File: config.mk
export PLATFORM = asap7
export DESIGN_NAME = run_stop_ctrl
export DESIGN_NICKNAME = d
export VERILOG_FILES = /design/src/rtl/run_ctrl_pkg.sv /design/src/rtl/run_stop_ctrl_debounce.sv /design/src/rtl/run_stop_ctrl.sv
export SDC_FILE = /design/constraint.sdc
export NUM_CORES = 1
export LEC_CHECK = 0
export BUFFER_PORTS_ARGS = -buffer_cell BUFx2_ASAP7_75t_R
export CORE_ASPECT_RATIO = 1.75
export CORE_MARGIN = 1
export CORE_UTILIZATION = 40
export CORNER = TC
export CTS_CLUSTER_DIAMETER = 30
export CTS_CLUSTER_SIZE = 25
export DETAILED_ROUTE_END_ITERATION = 7
export SETUP_SLACK_MARGIN = 50.0
export SLEW_MARGIN = 20
export SYNTH_ARGS = -nofsm -noshare
export SYNTH_HDL_FRONTEND = slang
export SYNTH_SLANG_ARGS = --single-unit
File: constraint.sdc
# times in ps, capacitances in fF
create_clock -name clock -period 470 [get_ports clock]
set_input_delay 117.5 -clock clock [delete_from_list [all_inputs] [get_ports clock]]
set_output_delay 117.5 -clock clock [all_outputs]
set_load 1 [all_outputs]
File: src/rtl/run_ctrl_pkg.sv
// Shared constants for the front-panel run/stop receiver.
// Holds the run/halt state encoding, its width, the synchronizer depth and
// the number of cycles spent in BOOT after reset release.
package run_ctrl_pkg;

    localparam int unsigned STATE_W     = 3;
    localparam int unsigned SYNC_DEPTH  = 2;
    localparam int unsigned BOOT_CYCLES = 2;

    localparam logic [STATE_W-1:0] BOOT   = 3'd0;
    localparam logic [STATE_W-1:0] RUN    = 3'd1;
    localparam logic [STATE_W-1:0] DRAIN  = 3'd2;
    localparam logic [STATE_W-1:0] HALTED = 3'd3;
    localparam logic [STATE_W-1:0] STEP   = 3'd4;

endpackage

File: src/rtl/run_stop_ctrl_debounce.sv
// Synchronizer plus debouncer for one channel of front-panel inputs.
// The whole bus is a single channel: any bit change restarts the counter.
// Ports:
//   clock       - system clock
//   resetButton - asynchronous active-low reset
//   rawIn       - raw asynchronous input (WIDTH bits)
//   syncOut     - synchronized input (last synchronizer stage)
//   stableOut   - accepted (debounced) value, registered
//   changed     - high in the cycle before stableOut takes a new value
module debounce
    import run_ctrl_pkg::*;
#(
    parameter int unsigned      WIDTH     = 1,
    parameter int unsigned      CYCLES    = 4,
    parameter logic [WIDTH-1:0] RESET_VAL = '0
) (
    input  logic             clock,
    input  logic             resetButton,
    input  logic [WIDTH-1:0] rawIn,
    output logic [WIDTH-1:0] syncOut,
    output logic [WIDTH-1:0] stableOut,
    output logic             changed
);

    localparam int unsigned CNT_W = $clog2(CYCLES + 1);

    logic [SYNC_DEPTH-1:0][WIDTH-1:0] sync_q;
    logic [WIDTH-1:0]                 stable_q, stable_d;
    logic [CNT_W-1:0]                 cnt_q, cnt_d;

    assign syncOut   = sync_q[SYNC_DEPTH-1];
    assign stableOut = stable_q;

    // Count consecutive cycles the synchronized value disagrees with the accepted one.
    always_comb begin
        cnt_d    = '0;
        stable_d = stable_q;
        changed  = 1'b0;
        if (syncOut != stable_q) begin
            if (cnt_q == CNT_W'(CYCLES - 1)) begin
                stable_d = syncOut;
                changed  = 1'b1;
            end else begin
                cnt_d = cnt_q + CNT_W'(1);
            end
        end
    end

    // Sync flops come out of reset at the released level so a held button is not seen as a press.
    always_ff @(posedge clock or negedge resetButton) begin
        if (!resetButton) begin
            sync_q   <= {SYNC_DEPTH{RESET_VAL}};
            stable_q <= RESET_VAL;
            cnt_q    <= '0;
        end else begin
            sync_q   <= {sync_q[SYNC_DEPTH-2:0], rawIn};
            stable_q <= stable_d;
            cnt_q    <= cnt_d;
        end
    end

endmodule

File: src/rtl/run_stop_ctrl.sv
// Front-panel run/stop receiver: debounces the stop button and switch bank,
// and runs the run/halt state machine that gates the datapath.
// Optional feature macro: SINGLE_STEP_EN adds the STEP state (single
// instruction execution when the top switch is set on resume).
// Ports:
//   clock, resetButton      - clock and asynchronous active-low reset
//   stopButton              - raw active-low stop/resume button
//   switches[SW_WIDTH]      - raw switch inputs
//   haltReq, instrDone      - one-cycle pulses from the control unit
//   runOut, cpuEnable       - CPU executing / datapath clock enable
//   stopEvent               - one-cycle pulse per accepted stop press
//   inPortData, inPortValid - debounced switch snapshot and its settled flag
module run_stop_ctrl
    import run_ctrl_pkg::*;
#(
    parameter int unsigned DEBOUNCE_CYCLES = 4,
    parameter int unsigned SW_WIDTH        = 8
) (
    input  logic                clock,
    input  logic                resetButton,
    input  logic                stopButton,
    input  logic [SW_WIDTH-1:0] switches,
    input  logic                haltReq,
    input  logic                instrDone,
    output logic                runOut,
    output logic                cpuEnable,
    output logic                stopEvent,
    output logic [SW_WIDTH-1:0] inPortData,
    output logic                inPortValid
);

    localparam int unsigned BOOT_CNT_W = $clog2(BOOT_CYCLES);

    logic                  stop_sync, stop_stable, stop_changed;
    logic [SW_WIDTH-1:0]   sw_sync, sw_stable;
    logic                  sw_changed;

    logic [STATE_W-1:0]    state_q, state_d;
    logic [BOOT_CNT_W-1:0] boot_cnt_q, boot_cnt_d;
    logic                  run_q, run_d;
    logic                  en_q, en_d;
    logic                  evt_q, evt_d;
    logic                  valid_q, valid_d;

    debounce #(
        .WIDTH     (1),
        .CYCLES    (DEBOUNCE_CYCLES),
        .RESET_VAL (1'b1)
    ) u_stop_db (
        .clock       (clock),
        .resetButton (resetButton),
        .rawIn       (stopButton),
        .syncOut     (stop_sync),
        .stableOut   (stop_stable),
        .changed     (stop_changed)
    );

    debounce #(
        .WIDTH     (SW_WIDTH),
        .CYCLES    (DEBOUNCE_CYCLES),
        .RESET_VAL ('0)
    ) u_sw_db (
        .clock       (clock),
        .resetButton (resetButton),
        .rawIn       (switches),
        .syncOut     (sw_sync),
        .stableOut   (sw_stable),
        .changed     (sw_changed)
    );

    // Press = accepted level leaving high for low; the release edge is ignored.
    assign evt_d   = stop_changed & stop_stable & ~stop_sync;
    // Snapshot is unsettled while the synchronized switches disagree with it.
    assign valid_d = sw_changed | (sw_sync == sw_stable);

    // Run/halt next-state logic; outputs follow the next state so they register with it.
    always_comb begin
        state_d    = state_q;
        boot_cnt_d = boot_cnt_q;
        case (state_q)
            BOOT: begin
                if (boot_cnt_q == BOOT_CNT_W'(BOOT_CYCLES - 1)) begin
                    state_d = RUN;
                end else begin
                    boot_cnt_d = boot_cnt_q + BOOT_CNT_W'(1);
                end
            end
            RUN: begin
                if (haltReq) begin
                    state_d = HALTED;
                end else if (evt_q) begin
                    state_d = DRAIN;
                end
            end
            DRAIN: begin
                if (haltReq || instrDone) begin
                    state_d = HALTED;
                end
            end
            HALTED: begin
                if (evt_q) begin
`ifdef SINGLE_STEP_EN
                    state_d = sw_stable[SW_WIDTH-1] ? STEP : RUN;
`else
                    state_d = RUN;
`endif
                end
            end
`ifdef SINGLE_STEP_EN
            STEP: begin
                if (haltReq || instrDone) begin
                    state_d = HALTED;
                end
            end
`endif
            default: state_d = BOOT;
        endcase
        run_d = (state_d == RUN) || (state_d == DRAIN) || (state_d == STEP);
        en_d  = run_d;
    end

    always_ff @(posedge clock or negedge resetButton) begin
        if (!resetButton) begin
            state_q    <= BOOT;
            boot_cnt_q <= '0;
            run_q      <= 1'b0;
            en_q       <= 1'b0;
            evt_q      <= 1'b0;
            valid_q    <= 1'b0;
        end else begin
            state_q    <= state_d;
            boot_cnt_q <= boot_cnt_d;
            run_q      <= run_d;
            en_q       <= en_d;
            evt_q      <= evt_d;
            valid_q    <= valid_d;
        end
    end

    assign runOut      = run_q;
    assign cpuEnable   = en_q;
    assign stopEvent   = evt_q;
    assign inPortData  = sw_stable;
    assign inPortValid = valid_q;

endmodule

After elaboration in Yosys (flattened, before gate mapping):

Index checks and enable logic that the tools add are counted.

* bits in registers: 40
* output and inout bits: 12

* multiplexer cells: 15
* bitwise logic cells: 4
* add/subtract/negate cells: 3
* equal/unequal tests: 11
* reductions and logical operators: 6

Operators with widths (count)
* 3-bit two-way mux: 9
* 3-bit by 2-bit == test with 1-bit output (second input constant): 5
* 3-bit one-hot mux with 4 select lines: 1
* 8-bit == test: 1
* 8-bit != test: 1
* 3-bit by 1-bit adder with 3-bit output (second input constant): 2
* 3-bit by 1-bit == test with 1-bit output (second input constant): 2
* 1-bit two-way mux: 5
* 2-bit AND reduction: 2
* 3-bit == test (second input constant): 1
* 3-bit zero test: 1
* 1-bit logical OR: 3
* 1-bit AND: 2
* 1-bit adder (second input constant): 1
* 1-bit != test: 1
* 1-bit inverter: 1
* 1-bit bitwise OR: 1

Longest topological paths before layout:

Gate-level depths: netlist (run 1).

* word-level depth: 6
* gate-level depth with buffers: 5
* gate-level depth less buffers: 4

Modules after synthesis:

Synthesis (run 1) repeated with hierarchy kept, for this count alone.

* cell total of the unflattened synthesis: 157
* area total of the unflattened synthesis: 26.506 um^2

By module, submodules not included
* debounce at u_sw_db: cells each 97, area an instance 17.365 um^2, instances 1
* run_stop_ctrl: cells each 39, area an instance 5.570 um^2, instances 1
* debounce at u_stop_db: cells each 21, area an instance 3.572 um^2, instances 1

Least setup slack after synthesis (run 1):

OpenSTA, ideal clock, no wires.

* path kind: reg-to-reg
* start: register u_sw_db.cnt_q[0]
* end: register u_sw_db.stable_q[0], in the netlist u_sw_db.stableOut[0]
* required time: 451.1 ps
* path slack: 256.6 ps
* data arrival time: 194.4 ps
* stages on the path, launching flop included: 5
* cell sequence: DFFASRHQNx1 OR3x1 BUFx2 AOI21x1 OA21x2

* word-level cells in the longest chain between the ends: 2

Ends and longest elaborated chain
* start: declaration: line run_stop_ctrl_debounce.sv:29 `logic [CNT_W-1:0] cnt_q, cnt_d;`
* start signal: assignment: line run_stop_ctrl_debounce.sv:58 `cnt_q <= cnt_d;`
* 3-bit by 2-bit == test with 1-bit output: line run_stop_ctrl_debounce.sv:40 `if (cnt_q == CNT_W'(CYCLES - 1)) begin`
* 2-bit AND reduction (no source line)
* end signal: assignment: line run_stop_ctrl_debounce.sv:57 `stable_q <= stable_d;`
* end: declaration: line run_stop_ctrl_debounce.sv:28 `logic [WIDTH-1:0] stable_q, stable_d;`

No other way between the ends.
A chain may end at the register's enable or synchronous reset.

Final worst setup path (run 1):

* start: register u_sw_db.stable_q[4], in the netlist u_sw_db.stableOut[4]
* end: output port inPortData[4]

RTL lines
* end: declaration: line run_stop_ctrl.sv:28 `output logic [SW_WIDTH-1:0] inPortData,`

No word-level cell between the ends.

==> results of run 1 <==
## sequential cells by signal, indices dropped and copies added, names as in the netlist, 2 cells and up
name / flops
u_sw_db.sync_q: 8
u_sw_db.syncOut: 8
state_q: 2
u_sw_db.cnt_q: 3
u_stop_db.cnt_q: 3
u_sw_db.stableOut: 8
## Yosys cell counts, drive strengths merged
master	n	share of area, %
AND4	3	1.3
XOR2	3	2.0
AND3	2	0.73
NOR2	2	0.73
OR3	4	1.5
AO21	1	0.36
OA211	2	0.97
OAI21	1	0.48
XNOR2	8	5.8
DFFASRHQN	39	61
TIEHI	1	0.18
NAND2	4	1.7
OA21	11	4.7
INV	34	6.2
AO211	8	7.8
AOI21	2	0.97
AND2	4	1.5
BUF	4	1.8
## worst max-delay path, delay by kind of cell, from the launching register on
kind     cells  cell delay [ps]
buf+inv      2               41
flops        1               75
## per-stage QoR
| step | std cells | worst slack (ps) |
|---|---|---|
| global route | 273 | 173 |
| CTS | 273 | 181 |
| detailed placement | 265 | 207 |
| finish | 273 | 183 |
| global placement | 265 | 209 |
| floorplan | 171 | 257 |
## power breakdown
group	switching, mW	total (mW)	leakage (nW)	internal (mW)
clock	0.0328	0.0546	0.853	0.0218
sequential	0.0183	0.129	6.96	0.111
combinational	0.0394	0.0876	9.18	0.0482
total	0.0905	0.271	17.0	0.181
## worst max-delay path by stage
stage,to,slack (ps),depth (start not counted)
floorplan,u_sw_db.stableOut[0],257,4
global placement,u_sw_db.stableOut[4],209,4
CTS,inPortData[7],181,2
finish,inPortData[4],183,2
detailed placement,u_sw_db.stableOut[3],207,4
global route,inPortData[4],173,2
## area by class of cell
class | instances | share of cell area, %
Timing Repair Buffer | 24 | 5.85
Inverter | 34 | 4.97
Sequential cell | 39 | 49.4
Clock inverter | 2 | 0.585
Tie cell | 39 | 5.70
Tap cell | 74 | 7.21
Multi-Input combinational cell | 55 | 24.4
Clock buffer | 6 | 1.90
## routing by layer
metal / GRT usage [%] / share of wire [%] / vias up
M7: 0 / 0 / -
M6: 0 / 0 / 0
M5: 2.51 / 5.6 / 0
M4: 2.05 / 7.5 / 16
M3: 10.4 / 57 / 48
M2: 8.21 / 29 / 705
M1: - / - / 483
## kinds of logic after synthesis
kind of cell | synth area share [%]
AOI/OAI and AO/OA | 15.2
xor gates and xnor gates | 7.82
buffers and inverters | 8.00
DFF | 61.5
other | 0.182
and+or+nand+nor | 7.33
==> impl_results.md, run 1 <==
* Status: completed
* Core Area at 58.3 um2
* Min Tclk post-route at 287 ps
* Synth Area per Inst at 0.181 um2
* Pwr dens at 9060 mW/mm2
* Cell Chain, Critical Path: INVx1 > BUFx2
* DR WL M3 at 184 um
* Fin nets at 211
* WP data required at 353 ps
* Slew Viols, Final at 0
* Worst slew pin tran at 176 ps
* Clk_skew at 4.67 ps
* DR WL/cell at 1.18 um
* Hold path depth at 1
* # IOs at 25
* FILL cells at 302
* Cell count after synthesis at 133
* Leakage power at 17.0 nW
* Antenna violation net count after detailed routing at 0
* Crit path max fanout at 2
* HPWL Detailed at 263 um
* Worst Reg2Reg Path Length in Cells at 4
* Die Wd at 7.86 um
* Die area at 96.4 um2
* Worst skew pair latency at 53 ps
* Worst Path Arrival at 170 ps
* Slowest stage delay, CP at 75 ps
* GP Congestion at 0.512
* Port buffer count at 24
* Commonest non-fill, non-tap cells in the layout: DFFASRHQNx1, TIEHIx1, INVx1
* GR Overflow Total at 0
* Register area at 14.8 um2
* CTS tree: done
* Root Driver: BUFx2
* Vias per cell at 4.59
* Final setup vio count at 0
* H-Tree Depth at 2
* Period utilisation layout at 61.1%
* Post-Route WL at 321 um
* Global-route wire length before repair at 572 um
* CP endpoint kind: output port
* CTS clk-pin slew, worst paths at 37 ps
* Post-CTS setup buffers at 0
* Hold path endpoint: u_sw_db.syncOut[5]
* TritonRoute pass-1 iters at 2
* Hold Path Class: flip-flop to flip-flop
* Hold Buf Count CTS at 0
* Crit path kind: flip-flop to output port
* Peak supply drop at 5290 uV
* Vias in the first global route at 1,354
* Initial Util at 41.3%
* CP max-delay cell: DFFASRHQNx1
* FF+latch count, synth at 39
* RSZ-0062 raised after global routing: no
* F_max at 3480 MHz
* Die Height at 12.3 um
* RR Endpoint: u_sw_db.stableOut[3]
* Hold_sp: u_sw_db.sync_q[5]
* WHS at 41.0 ps
* Final Hold Vio Count at 0
* Via count at 1,252
* Area of the multi-input gates at 7.30 um2
* R2r setup slk at 202 ps
* Reg2reg start: u_sw_db.stableOut[4]
* Max Cap Violations at 0
* Clock sinks at 39
* Row count at 37
* Final Core Density at 51.4%
* Pwr Total at 271 uW
* Cell Area, Placed at 29.2 um2
* Ys Warns at 1
* Antenna Cells at 0
* Max Root-Sink Buffers at 2
* Pin count of the biggest net entering global routing at 40
* Worst setup SP type: flip-flop
* Setup TNS at 0 ps
* Fraction of layout cells with a size suffix above 1 at 30.7%
* Routed length on M4 at 24 um
* Worst setup path startpoint: u_sw_db.stableOut[4]
* Wl on M2 at 93 um
* Post-synthesis sequential area ratio at 61.5%
* Count of cell types in the netlist at 20
* Area of the mapped netlist at 24.1 um2
* Resized Gates After CTS at 0
* CTS buffer count at 5
* First DRT Iteration DRCs at 22
* Remaining DRCs at 0
* Slew margin rel. at 45.1%
* Synthesis-to-finish area growth at 24.4%
* Post-Layout Inst Area at 29.9 um2
* GRT Total Usage at 4.76%
Power figures use the tool's default switching activity.
==> run 2: changes to the inputs <==
clock period = 290 ps   (was 470 ps; I/O delays follow)
==> impl_results.md, run 2 (synthesis gave the netlist of run 1 again) <==
* CTS clk-pin slew, worst paths at 35 ps (-2 ps)
* Fin nets at 234 (+11%)
* GRT Total Usage at 5.06% (+0.31 points)
* Crit path kind: flip-flop to output port
* First DRT Iteration DRCs at 30 (+36%)
* Post-Route WL at 354 um (+10%)
* Status: completed
* F_max at 4140 MHz
* Final setup vio count at 0 (unchanged)
* M3 usage at 11.1% (+0.67 points)
* Worst setup SP type: flip-flop
* Die Height at 12.3 um (unchanged)
* HPWL Detailed at 275 um (+4.6%)
* Cells after DPL at 270 (+1.9%)
* Leakage power at 20.4 nW (+20%)
* TritonRoute pass-1 iters at 2 (unchanged)
* Pwr dens at 15,800 mW/mm2 (+74%)
* Register area at 14.8 um2 (unchanged)
* Worst slew pin tran at 85.6 ps (-90.2 ps)
* Hold Buf Count CTS at 0 (unchanged)
* RSZ-0062 raised after global routing: yes
* Worst skew pair latency at 53 ps (about the same)
* Die area at 96.4 um2 (unchanged)
* Initial Util at 41.3% (unchanged)
* M4 GRT Util at 1.74% (-0.31 points)
* Via count at 1,345 (+7.4%)
* DR WL/cell at 1.20 um (+1.7%)
* Clk_skew at 5.06 ps (+0.390 ps)
* Pin count of the biggest net entering global routing at 19 (-53%)
* Peak supply drop at 8050 uV (+52%)
* Final cell count without fillers at 296 (+8.4%)
* Hold Path Class: input port to flip-flop
* Vias per cell at 4.54 (-0.92%)
* CP endpoint kind: output port
* Die Wd at 7.86 um (unchanged)
* Antenna violation net count after detailed routing at 0 (unchanged)
* Setup TNS at 0 ps (unchanged)
* Worst Path Arrival at 169 ps (about the same)
* FILL cells at 303 (+0.33%)
* WHS at 13.5 ps (-27.6 ps)
* Fraction of layout cells with a size suffix above 1 at 37.8% (+7.2 points)
* CTS buffer count at 5 (unchanged)
* Core Area at 58.3 um2 (unchanged)
* GR Overflow Total at 0 (unchanged)
* Final Hold Vio Count at 0 (unchanged)
* Slew margin rel. at 73.2% (+28 points)
* Remaining DRCs at 0 (unchanged)
* Crit path max fanout at 2 (unchanged)
* CTS tree: done
* Root Driver: BUFx2
* M2 GRT Util at 9.19% (+0.98 points)
* Max Cap Violations at 0 (unchanged)
* Max Root-Sink Buffers at 2 (unchanged)
* # IOs at 25 (unchanged)
* Clock sinks at 39 (unchanged)
* Pwr Total at 509 uW (+88%)
* Global-route wire length before repair at 603 um (+5.4%)
* Row count at 37 (unchanged)
* Worst setup path startpoint: u_sw_db.stableOut[3]
* Hold_sp: switches[2]
* Antenna Cells at 0 (unchanged)
* Vias in the first global route at 1,384 (+2.2%)
* Slew Viols, Final at 0 (unchanged)
* Period utilisation layout at 83.3%
* H-Tree Depth at 2 (unchanged)
* Reg2reg start: u_sw_db.stableOut[0]
* WP data required at 218 ps (-135 ps)
* Grt peak-use layer: M3
* Min Tclk post-route at 242 ps
* Area of the multi-input gates at 7.42 um2 (+1.6%)
* Port buffer count at 24 (unchanged)
* Final Core Density at 55.3% (+4.0 points)
* GP Congestion at 0.498 (-2.8%)
* Commonest non-fill, non-tap cells in the layout: DFFASRHQNx1, TIEHIx1, INVx1
* Synthesis-to-finish area growth at 34.0%
## run 2: cell types whose count changed in the layout (fill, tap and decap cells not counted)
cell    change
INVx3       +1
BUFx2       -9
BUFx8       +1
AND4x2      +1
BUFx6f      +1
BUFx3      +30
INVx4       -2
## run 2: repair_timing
item                       4_1_cts  5_1_grt
cloned                           1        0
pin swaps                        2        2
hold endpoints to repair         0        0
setup buffers                   13        4
gates resized for setup         10        2
setup endpoints to repair       21       17
## run 2: worst paths after layout
kind                                         to  slack, ps  depth (start not counted)
setup / recovery                  inPortData[3]         48                          2
hold / removal                u_sw_db.sync_q[2]         13                          1
setup reg to reg           u_sw_db.stableOut[3]         56                          4
hold reg to reg              u_sw_db.syncOut[2]         41                          1
max in group asynchronous    u_sw_db.syncOut[6]        199                          2
min in group asynchronous    u_sw_db.syncOut[2]         22                          1
## run 2: worst max-delay path, stage by stage (launching register included)
cell	delay (ps)
DFFASRHQNx1	75
INVx1	20
BUFx3	21
## run 2: cell type report
class | instances | share of cell area, %
inverter | 34 | 4.61
timing repair buffer | 46 | 12.0
clock inverter | 1 | 0.226
sequential | 39 | 45.9
tap | 74 | 6.69
clock buffer | 7 | 2.31
tie | 39 | 5.29
multi-input combinational | 56 | 23.0
## run 2: metal layers
| metal | vias up | wire [um] |
|---|---|---|
| M5 | 0 | 17 |
| M3 | 52 | 202 |
| M4 | 19 | 20 |
| M6 | 0 | 0 |
| M2 | 739 | 113 |
| M1 | 535 | - |
| M7 | - | 0 |
## run 2: power breakdown
group	internal, mW	switching [mW]	leakage (nW)
clock	0.0448	0.0504	0.964
combinational	0.127	0.0784	12.5
sequential	0.180	0.0290	6.96
total	0.351	0.158	20.4
## run 2: stage by stage
stage / worst slack, ps / instance area (um2)
2_1_floorplan: 76.6 / 25.7
3_3_place_gp: 36.5 / 29.6
3_5_place_dp: 32.6 / 29.6
4_1_cts: 45.1 / 31.8
5_1_grt: 40.0 / 32.2
6_report: 48.4 / 32.2
